===== src/rtl/imem_loader_pkg.sv =====
// rtl/imem_loader_pkg.sv - shared state encoding and framing constants for the boot loader
package imem_loader_pkg;

    typedef enum logic [2:0] {
        HDR_HI,
        HDR_LO,
        DATA,
        CSUM,
        RUN,
        ERROR
    } state_t;

    localparam int HDR_BYTES  = 2;
    localparam int WORD_BYTES = 4;

    localparam logic [31:0] DEFAULT_BASE_ADDR = 32'h0000_0000;

endpackage


===== src/rtl/imem_loader_if.sv =====
// rtl/imem_loader_if.sv - byte stream input and instruction memory write port of the loader
interface imem_loader_if;
    logic        in_valid;
    logic [7:0]  in_data;
    logic        in_ready;
    logic        imem_we;
    logic [31:0] imem_addr;
    logic [31:0] imem_wdata;

    // master drives the byte stream and observes the memory writes; slave is the loader
    modport master (
        output in_valid, in_data,
        input  in_ready, imem_we, imem_addr, imem_wdata
    );

    modport slave (
        input  in_valid, in_data,
        output in_ready, imem_we, imem_addr, imem_wdata
    );
endinterface


===== src/rtl/imem_loader_word_assembler.sv =====
// rtl/imem_loader_word_assembler.sv - packs big-endian bytes into 32-bit instruction words
module word_assembler
    import imem_loader_pkg::*;
(
    input  logic        clk,
    input  logic        reset,
    input  logic        clear,
    input  logic        byte_valid,
    input  logic [7:0]  byte_data,
    output logic        word_valid,
    output logic [31:0] word
);

    logic [23:0] shreg;
    logic [1:0]  cnt;

    always_ff @(posedge clk or posedge reset) begin
        if (reset) begin
            shreg <= '0;
            cnt   <= '0;
        end else if (clear) begin
            shreg <= '0;
            cnt   <= '0;
        end else if (byte_valid) begin
            shreg <= {shreg[15:0], byte_data};
            cnt   <= cnt + 2'd1;
        end
    end

    // the 4th byte completes the word combinationally so the top can register it in one step
    assign word_valid = byte_valid && (cnt == 2'(WORD_BYTES - 1));
    assign word       = {shreg, byte_data};

endmodule


===== src/rtl/imem_loader.sv =====
// rtl/imem_loader.sv - boot loader: writes a checksummed word image into imem, then releases the core
module imem_loader
    import imem_loader_pkg::*;
#(
    parameter logic [31:0] BASE_ADDR = DEFAULT_BASE_ADDR,
    parameter int          MAX_WORDS = 64
) (
    input  logic          clk,
    input  logic          reset,
    imem_loader_if.slave  bus,
    output logic          cpu_reset,
    output logic          done,
    output logic          err
);

    state_t      state, state_next;
    logic [15:0] count, index, hdr_count;
    logic [7:0]  xor_acc;
    logic        accept, word_valid;
    logic [31:0] word;

    assign bus.in_ready = (state == HDR_HI) || (state == HDR_LO) ||
                          (state == DATA)   || (state == CSUM);
    assign accept    = bus.in_valid && bus.in_ready;
    assign hdr_count = {count[15:8], bus.in_data};

    word_assembler u_asm (
        .clk        (clk),
        .reset      (reset),
        .clear      (state != DATA),
        .byte_valid (accept && (state == DATA)),
        .byte_data  (bus.in_data),
        .word_valid (word_valid),
        .word       (word)
    );

    always_comb begin
        state_next = state;
        case (state)
            HDR_HI: if (accept) state_next = HDR_LO;
            HDR_LO: if (accept) begin
                if (hdr_count > 16'(MAX_WORDS)) state_next = ERROR;
                else if (hdr_count == 16'd0)    state_next = CSUM;
                else                            state_next = DATA;
            end
            DATA:   if (word_valid && (index == count - 16'd1)) state_next = CSUM;
            CSUM:   if (accept) state_next = (bus.in_data == xor_acc) ? RUN : ERROR;
            default: state_next = state;
        endcase
    end

    always_ff @(posedge clk or posedge reset) begin
        if (reset) begin
            state          <= HDR_HI;
            count          <= '0;
            index          <= '0;
            xor_acc        <= '0;
            bus.imem_we    <= 1'b0;
            bus.imem_addr  <= '0;
            bus.imem_wdata <= '0;
            cpu_reset      <= 1'b1;
            done           <= 1'b0;
            err            <= 1'b0;
        end else begin
            state       <= state_next;
            bus.imem_we <= 1'b0;
            if (accept && (state != CSUM)) xor_acc <= xor_acc ^ bus.in_data;
            if (accept && (state == HDR_HI)) count <= {bus.in_data, 8'h00};
            if (accept && (state == HDR_LO)) count <= hdr_count;
            if (word_valid) begin
                bus.imem_we    <= 1'b1;
                bus.imem_addr  <= BASE_ADDR + {14'd0, index, 2'b00};
                bus.imem_wdata <= word;
                index          <= index + 16'd1;
            end
            // status follows the next state so it changes together with the FSM
            cpu_reset <= (state_next != RUN);
            done      <= (state_next == RUN);
            err       <= (state_next == ERROR);
        end
    end

endmodule


===== src/flat_wrapper.sv =====
// flat-port wrapper written by rule: the top's interface ports become plain ports
module imem_loader_flat import imem_loader_pkg::*;
#(
    parameter logic [31:0] BASE_ADDR = DEFAULT_BASE_ADDR,
    parameter int          MAX_WORDS = 64
)
  (clk, reset, cpu_reset, done, err, bus_in_valid, bus_in_data, bus_in_ready, bus_imem_we, bus_imem_addr, bus_imem_wdata);
  imem_loader_if bus_i ();
  input  logic clk;
  input  logic reset;
  output logic cpu_reset;
  output logic done;
  output logic err;
  input wire logic [$bits(bus_i.in_valid)-1:0] bus_in_valid;
  input wire logic [$bits(bus_i.in_data)-1:0] bus_in_data;
  output wire logic [$bits(bus_i.in_ready)-1:0] bus_in_ready;
  output wire logic [$bits(bus_i.imem_we)-1:0] bus_imem_we;
  output wire logic [$bits(bus_i.imem_addr)-1:0] bus_imem_addr;
  output wire logic [$bits(bus_i.imem_wdata)-1:0] bus_imem_wdata;
  assign bus_i.in_valid = bus_in_valid;
  assign bus_i.in_data = bus_in_data;
  assign bus_in_ready = bus_i.in_ready;
  assign bus_imem_we = bus_i.imem_we;
  assign bus_imem_addr = bus_i.imem_addr;
  assign bus_imem_wdata = bus_i.imem_wdata;
  imem_loader #(.BASE_ADDR(BASE_ADDR), .MAX_WORDS(MAX_WORDS)) u_core (.clk(clk), .reset(reset), .bus(bus_i), .cpu_reset(cpu_reset), .done(done), .err(err));
endmodule

===== config.mk =====
export PLATFORM = ihp-sg13g2
export DESIGN_NAME = imem_loader_flat
export DESIGN_NICKNAME = d
export VERILOG_FILES = /design/src/rtl/imem_loader_pkg.sv /design/src/rtl/imem_loader_if.sv /design/src/rtl/imem_loader_word_assembler.sv /design/src/rtl/imem_loader.sv /design/src/flat_wrapper.sv
export SDC_FILE = /design/constraint.sdc
export NUM_CORES = 1
export LEC_CHECK = 0
export BUFFER_PORTS_ARGS = -buffer_cell sg13g2_buf_1
export CAP_MARGIN = 20
export CORE_AREA = 20 20 214 236
export DETAILED_ROUTE_END_ITERATION = 16
export DIE_AREA = 0 0 234 256
export GPL_TIMING_DRIVEN = 0
export SYNTH_ARGS = -nofsm -noshare
export SYNTH_HDL_FRONTEND = slang
export SYNTH_SLANG_ARGS = --single-unit

===== constraint.sdc =====
create_clock -name clk -period 4.1 [get_ports clk]
set_input_delay 0.205 -clock clk [delete_from_list [all_inputs] [get_ports clk]]
set_output_delay 0.205 -clock clk [all_outputs]
set_load 0.1 [all_outputs]

# Word-level counts from Yosys, hierarchy flattened
# Index checks and enable logic that the tools add are counted.
[totals] elab_cells=60 regBits=121 output_inout_bits=69 inputBits=11
[classes] n_mux=15 magnitude_cmp=1 n_reduce_logical=15 n_addsub=3 n_bitwise=2 n_eq_ne=11
[ops] cell="two-way mux 24 bit" n=2
[ops] cell="adder 16 x 1 -> 16 bit, second input constant" n=1
[ops] cell="== test 16 bit" n=1
[ops] cell="greater-than comparator 16 x 7 -> 1 bit, second input constant" n=1
[ops] cell="logical NOT 16 bit" n=1
[ops] cell="two-way mux 8 bit" n=2
[ops] cell="subtractor 16 x 1 -> 16 bit, second input constant" n=1
[ops] cell="two-way mux 3 bit" n=5
[ops] cell="case mux 3 bit (4 select lines)" n=1
[ops] cell="== test 8 bit" n=1
[ops] cell="XOR 8 bit" n=1
[ops] cell="logical AND 1 bit" n=7
[ops] cell="== test 3 x 2 -> 1 bit, second input constant" n=2
[ops] cell="== test 3 bit, second input constant" n=2
[ops] cell="!= test 3 x 2 -> 1 bit, second input constant" n=2
[ops] cell="two-way mux 2 bit" n=2
[ops] cell="nonzero test 2 bit" n=2
[ops] cell="== test 3 x 1 -> 1 bit, second input constant" n=1
[ops] cell="logical NOT 3 bit" n=1
[ops] cell="logical OR 1 bit" n=3
[ops] cell="two-way mux 1 bit" n=3
[ops] cell="!= test 3 bit, second input constant" n=1
[ops] cell="adder 2 x 1 -> 2 bit, second input constant" n=1
[ops] cell="== test 2 bit, second input constant" n=1
[ops] cell="2 further kinds" n=2

# Longest topological paths before layout
# Gate-level depths: netlist of run 1.
[logic_depth] ltp_word=11 ltp_mapped=9

# Modules after synthesis
# A second synthesis of run 1 with hierarchy kept.
[hier_totals] hier_cells=495 hier_area_um2=10363.8
[modules_own_cells] mod="imem_loader" instances=1 seq_area_each_um2=4653.9 area_per_inst_um2=7934.3 cells_each=372
[modules_own_cells] mod="word_assembler" instances=1 seq_area_each_um2=1273.7 area_per_inst_um2=2429.5 cells_each=123

# Worst setup path after synthesis of run 1
# OpenSTA, ideal clock, no wires.
[synth_timing] path_type="register to register" from="reg u_core.count[1]" to="reg u_core.state[0]" arrival_time_ps=1124 synth_period_minus_slack_ps=1241 n_path_buf=2 path_stages_with_launch=9 setup_slack_ps=2859 setup_ps=117 path_cell_list="dfrbpq_1 buf_8 or4_1 buf_1 nor3_1 xnor2_1 nand4_1 nor4_2 a21o_1"
[synth_between] elab_chain_cells=5
[synth_rtl] element="from (decl)" line="imem_loader.sv:17" source="logic [15:0] count, index, hdr_count;"
[synth_rtl] element="from (signal assigned)" line="imem_loader.sv:68" source="if (accept && (state == HDR_HI)) count <= {bus.in_data, 8'h00};"
[synth_rtl] element="from (signal assigned)" line="imem_loader.sv:69" source="if (accept && (state == HDR_LO)) count <= hdr_count;"
[synth_rtl] element="subtractor 16 x 1 -> 16 bit" line="imem_loader.sv:46" source="DATA: if (word_valid && (index == count - 16'd1)) state_next = CSUM;"
[synth_rtl] element="== test 16 bit" line="imem_loader.sv:46"
[synth_rtl] element="logical AND 1 bit" line="imem_loader.sv:46"
[synth_rtl] element="two-way mux 3 bit" line="imem_loader.sv:46"
[synth_rtl] element="case mux 3 bit (4 select lines)" line="imem_loader.sv:39" source="case (state)"
[synth_rtl] element="named net u_core.state_next[0]" line="imem_loader.sv:16" source="state_t state, state_next;"
[synth_rtl] element="to (signal assigned)" line="imem_loader.sv:65" source="state <= state_next;"
[synth_rtl] element="to (decl)" line="imem_loader.sv:16"
# The timed path passes the listed nets, and every way through them passes these cells.
# A chain may end at the register's enable or synchronous reset.

# Final worst setup path of run 1
[layout_timing] from="reg u_core.state[0]" to="reg u_core.bus.imem_wdata[8] (netlist name)"
[layout_between] elab_chain_cells=7 elab_cells_between_ends=10 classes_between="3 x eq/ne; 7 x reduce/logical"
[layout_rtl] element="== test 3 x 1 -> 1 bit or logical NOT 3 bit (tied branches)" line="imem_loader.sv:22" source="assign bus.in_ready = (state == HDR_HI) || (state == HDR_LO) ||"
[layout_rtl] element="logical OR 1 bit (2 in series)" line="imem_loader.sv:22"
[layout_rtl] element="logical OR 1 bit" line="imem_loader.sv:23" source="(state == DATA) || (state == CSUM);"
[layout_rtl] element="logical AND 1 bit" line="imem_loader.sv:24" source="assign accept = bus.in_valid && bus.in_ready;"
[layout_rtl] element="logical AND 1 bit *" line="imem_loader.sv:31" source=".byte_valid (accept && (state == DATA)),"
[layout_rtl] element="logical AND 1 bit *" line="imem_loader_word_assembler.sv:31" source="assign word_valid = byte_valid && (cnt == 2'(WORD_BYTES - 1));"
# Mark *: on every way between the ends. The rest lies on a longest branch, timed or not.

==> out/qor.csv, run 1 <==
metric,value,unit
GR peak layer,Metal2,
NumNets Final,671,
Layout Utilization,30.48,%
cts hold-fix bufs,0,
clock sinks,121,
"Seq/Total Area, Yosys",58.37,%
fin. max-slew vios,0,
starting DRC count in detailed routing,144,
Placeable Area,40950,µm²
DR vias,3746,
CP peak stage delay,0.27,ns
Placed Area,10940,µm²
setup TNS,0,ns
PnR worst setup slack,2.467,ns
failing checks,fanout limit,
Clock Pin Slew Worst Setup and Hold Paths,0.02,ns
Final Hold Fails,0,
routability cong.,0.5149,
syn avg cell area,20.27,µm²
largest area contributor in the netlist,dfrbpq_1,
Final setup viols,0,
Power Density,269.0,nW/µm²
Area Growth Syn to Fin,22.91,%
Die Ht,256,µm
Rows,56,
Arrival @ worst endpoint,1.87,ns
status,"complete, but fails checks",
TAP cells,0,
Clock Latency Late Sink,0.37,ns
CP Data Required Time,4.34,ns
Leak,1857,nW
Die Wd,234,µm
period utilization,39.84,%
total die area,59900,µm²
Routed Antenna Nets,0,
Worst-Margin Slew,0.4705,ns
CP Buf/Inv Count,5,
Max clock buf depth,3,
"Design Area, Final",12480,µm²
vias in the first global route,4193,
"count leader, synth",dfrbpq_1,
Crit. End Element,flip-flop,
Yosys cell types,32,
Metal2 Use GR,11.07,%
skew final,0.008593,ns
crit-path most repeated cell,buf_1,
drt first pass iters,4,
CP max FO,8,
number of antenna violations at the first check in global routing,0,
DR vias/cell,5.633,
"Setup Fix Bufs, Post-CTS",0,
share of cells above drive strength 1,9.925,%
first-pass GRT wire length,30.29,mm
Crit-path slowest cell,buf_1,
Routed WL,19.69,mm
RSZ-0062 raised after global routing,false,
post-synthesis register bit count,121,
Post-synth top cells,"dfrbpq_1, mux2_1, buf_1",
CTS tree,built,
post_cts resized,0,
instance count of the mapped netlist,501,
port buffer count,54,
total congestion overflow,0,
CP Launch Type,flip-flop,
max cap viols,0,
Synth Cell Area,10160,µm²
post-layout power,3.358,mW
cts bufs inserted,49,
max-fanout violation count,1,
Area contributors post-synth,"dfrbpq_1, mux2_1, xnor2_1",
VDD IR max,6.918,mV
IO Pins,80,
WS Path Type,reg2reg,
Ant. Diodes,0,
Metal3 Use GR,7.354,%
Starting Density,24.80,%
Synth Warn #,1,
Crit path max-delay family,buffers and inverters,
share of the synthesized area in the top cell type,58.37,%
Highest Clock Rate,612.3,MHz
grt Metal4 use,0,%
crit path cell chain,"buf_8, nand2b_1, nor3_2, buf_4, buf_1, buf_1, buf_1, mux2_1",
dpl ws,2.425,ns
Tot GR Track Use,4.508,%
H-tree level count,5,
drt wl/cell,29.61,µm
CTS root buffer,buf_8,
HP Class,in2reg,
hpwl dp,14.45,mm
Final Critical Period,1.633,ns
largest net degree at the start of global routing,17,
Slew headroom,81.24,%
drc violations,0,
predominant post-synthesis flop cell,dfrbpq_1,
-- path summary, 6_finish.rpt --
kind / from / to / slack [ns] / depth (start not counted)
max: u_core.state[0] / u_core.bus.imem_wdata[8] / 2.47 / 8
min: bus_in_data[0] / u_core.count[0] / 0.15 / 3
max reg2reg: u_core.state[0] / u_core.bus.imem_wdata[8] / 2.47 / 8
min reg2reg: u_core.xor_acc[5] / u_core.xor_acc[5] / 0.29 / 1
max in group asynchronous: reset / u_core.bus.imem_addr[6] / 3.04 / 7
min in group asynchronous: reset / u_core.bus.imem_wdata[3] / 0.33 / 3
-- per-stage QoR --
step / instances / hold slack [ns]
global placement: 570 / 0.2787
global route: 665 / 0.1622
CTS: 665 / 0.1487
detailed placement: 609 / 0.2824
finish: 665 / 0.1539
floorplan: 516 / 0.2682
-- tightest hold or removal path, stage by stage --
cell,delay (ns)
buf_1,0.15
nand2_1,0.07
o21ai_1,0.05
-- sequential cells by signal, summed over array words and instances (netlist names) --
name / count
u_core.count: 16
u_core.u_asm.cnt: 2
u_core.done: 1
u_core.err: 1
u_core.state: 3
u_core.bus.imem_we: 1
u_core.bus.imem_addr: 16
u_core.xor_acc: 8
u_core.index: 16
u_core.cpu_reset: 1
u_core.bus.imem_wdata: 32
u_core.u_asm.shreg: 24
-- routing by layer --
metal	vias to the layer above	routed length (µm)
Metal1	2067	-
Metal2	1654	10720
Metal3	25	8872
Metal4	0	95
Metal5	-	0
-- final cells by class --
type | instances | area (µm²)
Buffer | 56 | 497.1
Clock buffer | 49 | 1504
Clock inverter | 7 | 38.10
Fill cell | 2662 | 28470
Inverter | 7 | 38.10
Multi-Input combinational cell | 316 | 3685
Sequential cell | 121 | 5928
Tie cell | 16 | 116.1
Timing Repair Buffer | 93 | 675.0
-- power breakdown --
part           internal (mW)  total [mW]  switching (mW)
clock                   1.16        1.62           0.459
sequential              1.61        1.62         0.00714
combinational         0.0288       0.123          0.0946
-- cell usage in the layout, fill, tap and decap left out, types with 17 or more instances in the layout --
cell type    n
nor2b_1     26
a21oi_1     28
buf_1      138
nand2_1     36
xnor2_1     33
buf_8       36
o21ai_1     17
mux2_1      60
nor2_1      37
dfrbpq_1   121
-- cells by family after synthesis --
group                     count (synthesis)  share of synthesized area [%]
muxes                                    60                          10.72
other                                     1                        0.07147
xor gates and xnor gates                 49                          7.004
and+or+nand+nor                         155                          13.69
buffers and inverters                    63                          5.271
AOI/OAI and AO/OA                        52                          4.877
DFF                                     121                          58.37
Note: power is estimated with default switching activity, not from simulation.
==> run 2: changes to the inputs <==
ABC_AREA = 1   (was default)
CORE_AREA = 20 20 211 232   (was 20 20 214 236)
DIE_AREA = 0 0 231 252   (was 0 0 234 256)
clock period = 1.5 ns   (was 4.1 ns; I/O delays follow)
==> out/qor.csv, run 2 <==
metric,value,unit,change
max reg flops,32,,unchanged
Layout Utilization,31.93,%,+1.4 points
total die area,58210,µm²,-2.8%
HP Class,in2reg,,
IO Pins,80,,unchanged
CP Data Required Time,1.75,ns,-2.59 ns
Reg2Reg Depth,14,,+6
max cap viols,0,,unchanged
largest area contributor in the netlist,dfrbpq_1,,
DR vias/cell,5.699,,+1.2%
Rows,55,,-1.8%
vias in the first global route,4481,,+6.9%
Yosys cell types,26,,-19%
Area contributors post-synth,"dfrbpq_1, a21oi_1, nand2_1",,
Starting Density,24.81,%,about the same
Routed Antenna Nets,0,,unchanged
fin. max-slew vios,0,,unchanged
status,"complete, but fails checks",,
Post-synth top cells,"dfrbpq_1, inv_1, nand2_1",,
"count leader, synth",dfrbpq_1,,
starting DRC count in detailed routing,197,,+37%
Power Density,709.1,nW/µm²,+160%
PnR worst setup slack,-0.08677,ns,-2.553 ns
drt first pass iters,4,,unchanged
Metal4 WL,756,µm,+700%
predominant post-synthesis flop cell,dfrbpq_1,,
Highest Clock Rate,630.2,MHz,+2.9%
drc violations,0,,unchanged
cts bufs inserted,49,,unchanged
CP Launch Type,flip-flop,,
skew final,0.005259,ns,-0.003334 ns
Placed Area,10690,µm²,-2.3%
Final Critical Period,1.587,ns,-0.04651 ns
TAP cells,0,,unchanged
WS Path Type,reg2reg,,
"commonest cells after routing, fill and taps aside","buf_1, dfrbpq_1, inv_1, nor2_1, nand2_1",,
CP max FO,3,,-5
VDD IR max,16.80,mV,+140%
share of the synthesized area in the top cell type,60.30,%,+1.9 points
total congestion overflow,0,,unchanged
Final setup viols,4,,+4
Max clock buf depth,3,,unchanged
Die Ht,252,µm,-1.6%
clock sinks,121,,unchanged
RSZ-0062 raised after global routing,true,,
first-pass GRT wire length,32.29,mm,+6.6%
Synth Cell Area,9830,µm²,-3.2%
period utilization,105.8,%,+66 points
Synth Warn #,1,,unchanged
Ant. Diodes,0,,unchanged
drt wl/cell,27.24,µm,-8.0%
port buffer count,63,,+17%
Arrival @ worst endpoint,1.83,ns,-0.04 ns
Area Growth Syn to Fin,28.66,%,
Die Wd,231,µm,-1.3%
hpwl dp,15.79,mm,+9.2%
Routed WL,21.19,mm,+7.6%
Tot GR Track Use,4.874,%,+0.37 points
Slew headroom,81.16,%,about the same
syn avg cell area,17.25,µm²,-15%
"Design Area, Final",12650,µm²,+1.3%
"Seq/Total Area, Yosys",60.30,%,+1.9 points
H-tree level count,5,,unchanged
largest net degree at the start of global routing,17,,unchanged
Biggest register,u_core.bus.imem_wdata,,
Worst-Margin Slew,0.4724,ns,+0.001905 ns
routability cong.,0.4913,,-4.6%
DR WL Metal3,8.612,mm,-2.9%
Placeable Area,39620,µm²,-3.2%
post-synthesis register bit count,121,,unchanged
NumNets Final,784,,+17%
max-fanout violation count,1,,unchanged
CTS tree,built,,
DRT Metal2 WL,11.82,mm,+10%
Crit. End Element,flip-flop,,
failing checks,"fanout limit, setup timing",,
top flop regs,"u_core.bus.imem_wdata: 32 flops, u_core.u_asm.shreg: 24 flops",,
DR vias,4434,,+18%
share of cells above drive strength 1,12.21,%,+2.3 points
Clock Pin Slew Worst Setup and Hold Paths,0.02,ns,about the same
hold path depth,4,,+1
"most common cell after layout, fill and taps aside",buf_1,,
number of antenna violations at the first check in global routing,0,,unchanged
Final Hold Fails,0,,unchanged
instance count of the mapped netlist,570,,+14%
Clock Latency Late Sink,0.37,ns,about the same
CTS root buffer,buf_8,,
Leak,1762,nW,-5.1%
-- run 2: cell types whose count changed in the layout (fill, tap and decap cells not counted), moves of 8 or more --
cell and change:
nand2_1 +21, dlygate4sd3_1 +9, inv_1 +51, nor2b_1 -23, mux2_1 -49, nand3_1 +29
nor2_1 +21, buf_1 +17, a21oi_1 +24, nand2_2 +8, o21ai_1 +29, inv_2 +8
-- run 2: stage by stage --
stage,power [mW],instances,TNS (ns),hold slack (ns),setup WS [ns]
floorplan,4.485,585,-0.02197,0.1744,-0.007621
global placement,4.526,648,-41.84,0.2771,-0.3860
detailed placement,4.533,687,-6.177,0.2804,-0.2729
CTS,8.992,771,-0.2764,0.03848,-0.08184
global route,9.173,778,-0.8690,0.07789,-0.2292
finish,8.969,778,-0.2994,0.05804,-0.08677
-- run 2: final cells by class --
type	instances	area (µm²)
plain buffers	36	263.1
multi-input cells	344	3299
inverters	67	384.7
tie cells	16	116.1
fillers	2581	26970
clock buffers	49	1504
flip-flops and latches	121	5939
repair buffers	138	1105
clock inverters	7	38.10
-- run 2: per-layer routing --
metal / share of wire [%] / up-vias / global-route usage [%]
Metal1: - / 2331 / -
Metal2: 56 / 2015 / 13.23
Metal3: 41 / 88 / 6.954
Metal4: 3.6 / 0 / 0
Metal5: 0 / - / 0
-- run 2: cell families after synthesis --
logic type / after synthesis / share of synthesized area (%)
other cells: 1 / 0.07383
mux: 11 / 2.030
xor+xnor: 36 / 5.316
flops: 121 / 60.30
simple gates: 198 / 16.65
buf+inv: 104 / 6.478
compound gates: 99 / 9.154
-- run 2: power breakdown --
part	internal [mW]	total (mW)	switching, mW
sequential	4.31	4.31	0.00324
clock	3.17	4.45	1.28
combinational	0.0441	0.212	0.168
-- run 2: final timing paths --
path                       slack (ns)                       end                      from
max                             -0.09               u_core.done           u_core.count[1]
min                              0.06       u_core.u_asm.cnt[1]              bus_in_valid
max reg2reg                     -0.09               u_core.done           u_core.count[1]
min reg2reg                      0.28  u_core.bus.imem_addr[15]  u_core.bus.imem_addr[15]
max in group asynchronous        0.69  u_core.bus.imem_addr[13]                     reset
min in group asynchronous        0.24          u_core.index[14]                     reset
-- run 2: critical path: stages (launching register included) --
cell and delay [ns]:
dfrbpq_2 0.19, nor2_2 0.07, nand4_1 0.15, nor3_2 0.14
nand4_1 0.14, buf_2 0.12, nor2_2 0.07, nand2b_1 0.09
nand2_2 0.04, nand2_2 0.04, xnor2_1 0.09, nor2_1 0.07
nand3_1 0.14, nand2_2 0.08, nor2_1 0.04
-- run 2: what timing repair did --
item | 4_1_cts | 5_1_grt
hold buffers | 9 | 0
endpoints found under the hold margin | 14 | 0
setup buffers | 20 | 7
pin swaps | 9 | 7
gates resized for setup | 15 | 14
gates cloned | 0 | 0
endpoints found under the setup margin | 47 | 24
==> run 3: changes to the inputs <==
clock period = 1.6 ns   (was 1.5 ns; I/O delays follow)
==> out/qor.csv, run 3 (synthesis gave the netlist of run 2 again) <==
metric,value,unit,change
DR WL Metal3,8.494,mm,-1.4%
fin. max-slew vios,0,,unchanged
Routed Antenna Nets,0,,unchanged
DR vias/cell,5.642,,-1.0%
sw frac,16.01,%,-0.15 points
CP Data Required Time,1.85,ns,+0.10 ns
cts bufs inserted,49,,unchanged
Die Ht,252,µm,unchanged
NumNets Final,772,,-1.5%
WS Path Type,reg2reg,,
HP Class,in2reg,,
Area Growth Syn to Fin,27.48,%,
Final Hold Fails,0,,unchanged
routability cong.,0.4907,,-0.12%
first-pass GRT wire length,31.40,mm,-2.8%
starting DRC count in detailed routing,180,,-8.6%
Tot GR Track Use,4.779,%,-0.095 points
CP peak stage delay,0.19,ns,about the same
Routed WL,20.75,mm,-2.1%
sequential power share,48.1,%,about the same
"commonest cells after routing, fill and taps aside","buf_1, dfrbpq_1, inv_1, nand2_1, nor2_1",,
TAP cells,0,,unchanged
Final Critical Period,1.630,ns,+0.04291 ns
max reg flops,32,,unchanged
CTS root buffer,buf_8,,
DRT Metal2 WL,11.87,mm,+0.36%
share of cells above drive strength 1,11.36,%,-0.85 points
CP Launch Type,flip-flop,,
period utilization,101.9,%,-3.9 points
dpl ws,-0.1915,ns,+0.08137 ns
drc violations,0,,unchanged
Metal4 WL,384,µm,-49%
skew final,0.01558,ns,+0.01032 ns
max-fanout violation count,1,,unchanged
Final setup viols,3,,-1
number of antenna violations at the first check in global routing,0,,unchanged
CP max FO,4,,+1
clock sinks,121,,unchanged
drt first pass iters,4,,unchanged
crit-path most repeated cell,nand2_2,,
Placeable Area,39620,µm²,unchanged
port buffer count,63,,unchanged
Max clock buf depth,3,,unchanged
top flop regs,"u_core.bus.imem_wdata: 32 flops, u_core.u_asm.shreg: 24 flops",,
Comb pwr share,2.4,%,about the same
P_int,7.048,mW,-6.3%
VDD IR max,26.47,mV,+58%
Clock Pin Slew Worst Setup and Hold Paths,0.02,ns,about the same
H-tree level count,5,,unchanged
"most common cell after layout, fill and taps aside",buf_1,,
total congestion overflow,0,,unchanged
Post-Place Cells,687,,unchanged
NetSw,1.344,mW,-7.3%
Leak,1767,nW,+0.30%
DR vias,4322,,-2.5%
largest net degree at the start of global routing,17,,unchanged
Biggest register,u_core.bus.imem_wdata,,
Non-Filler Instances,766,,-1.5%
status,"complete, but fails checks",,
CTS tree,built,,
failing checks,"fanout limit, setup timing",,
Power Density,669.7,nW/µm²,-5.6%
Starting Density,24.81,%,unchanged
Rows,55,,unchanged
Crit-path slowest cell,dfrbpq_2,,
RSZ-0062 raised after global routing,true,,
vias in the first global route,4439,,-0.94%
Die Wd,231,µm,unchanged
hpwl dp,15.82,mm,+0.22%
total die area,58210,µm²,unchanged
post-layout power,8.393,mW,-6.4%
Arrival @ worst endpoint,1.88,ns,+0.05 ns
drt wl/cell,27.08,µm,-0.58%
Clk pwr share,49.5,%,about the same
Slew headroom,81.58,%,+0.42 points
max cap viols,0,,unchanged
PnR worst setup slack,-0.02968,ns,+0.05709 ns
Crit. End Element,flip-flop,,
Clock Latency Late Sink,0.37,ns,about the same
Highest Clock Rate,613.6,MHz,-2.6%
crit path cell chain,"nor2_2, nand4_1, nor3_2, nand3_1, nor2_2, nand2_2, nor2b_2, nand2_2, xnor2_1, nor3_2, nand3_1, nand2_2, nor2_1",,
IO Pins,80,,unchanged
Ant. Diodes,0,,unchanged
Worst-Margin Slew,0.4619,ns,-0.01051 ns
-- run 3: final timing paths --
path	slack [ns]	from	endpoint	cells after the start
worst min register to register	0.28	u_core.bus.imem_addr[15]	u_core.bus.imem_addr[15]	2
max in group asynchronous	0.78	reset	u_core.bus.imem_addr[13]	6
worst min-delay path	0.03	bus_in_valid	u_core.u_asm.shreg[23]	4
worst max register to register	-0.03	u_core.count[0]	u_core.cpu_reset	13
min in group asynchronous	0.25	reset	u_core.index[14]	4
worst max-delay path	-0.03	u_core.count[0]	u_core.cpu_reset	13
-- run 3: through the flow --
step	setup TNS [ns]	hold slack, ns	cell area [µm²]	utilization (%)
after floorplan	0	0.1794	9943	-
after global placement	-30.11	0.2772	10400	26.25
after detailed placement	-2.409	0.2793	10680	26.97
after CTS	-0.03189	0.008691	12450	31.41
after global routing	-0.6525	0.03441	12530	31.63
final	-0.06323	0.02514	12530	31.63
-- run 3: what timing repair did --
action	4_1_cts	5_1_grt
pin swaps	10	16
setup buffers	10	6
hold endpoints to repair	13	0
hold buffers	8	0
gates resized for setup	9	13
endpoints found under the setup margin	33	26
-- run 3: final cells by class --
class                           instances  area, µm²
Inverter                               67      375.6
Buffer                                 36      263.1
Clock inverter                          7      38.10
Fill cell                            2582      27090
Timing Repair Buffer                  126      994.3
Multi-Input combinational cell        344       3306
Sequential cell                       121       5935
Clock buffer                           49       1504
Tie cell                               16      116.1
-- run 3: critical path, delay by kind of cell (launching register included) --
kind | cells | cell delay [ns]
AND/OR/NAND/NOR | 12 | 1.21
flip-flops | 1 | 0.19
XOR/XNOR | 1 | 0.11
-- run 3: power by group through the flow --
stage               clock (mW)  sequential, mW  combinational, mW
floorplan                    0            4.07              0.132
global placement             0            4.08              0.165
detailed placement           0            4.07              0.181
CTS                       4.17            4.04              0.195
global route              4.33            4.04              0.212
finish                    4.16            4.04              0.198
-- run 3: metal layers --
layer	part of all wire, %	global-route usage [%]
Metal2	57	12.79
Metal3	41	6.879
Metal4	1.9	0.1039
Metal5	0	0
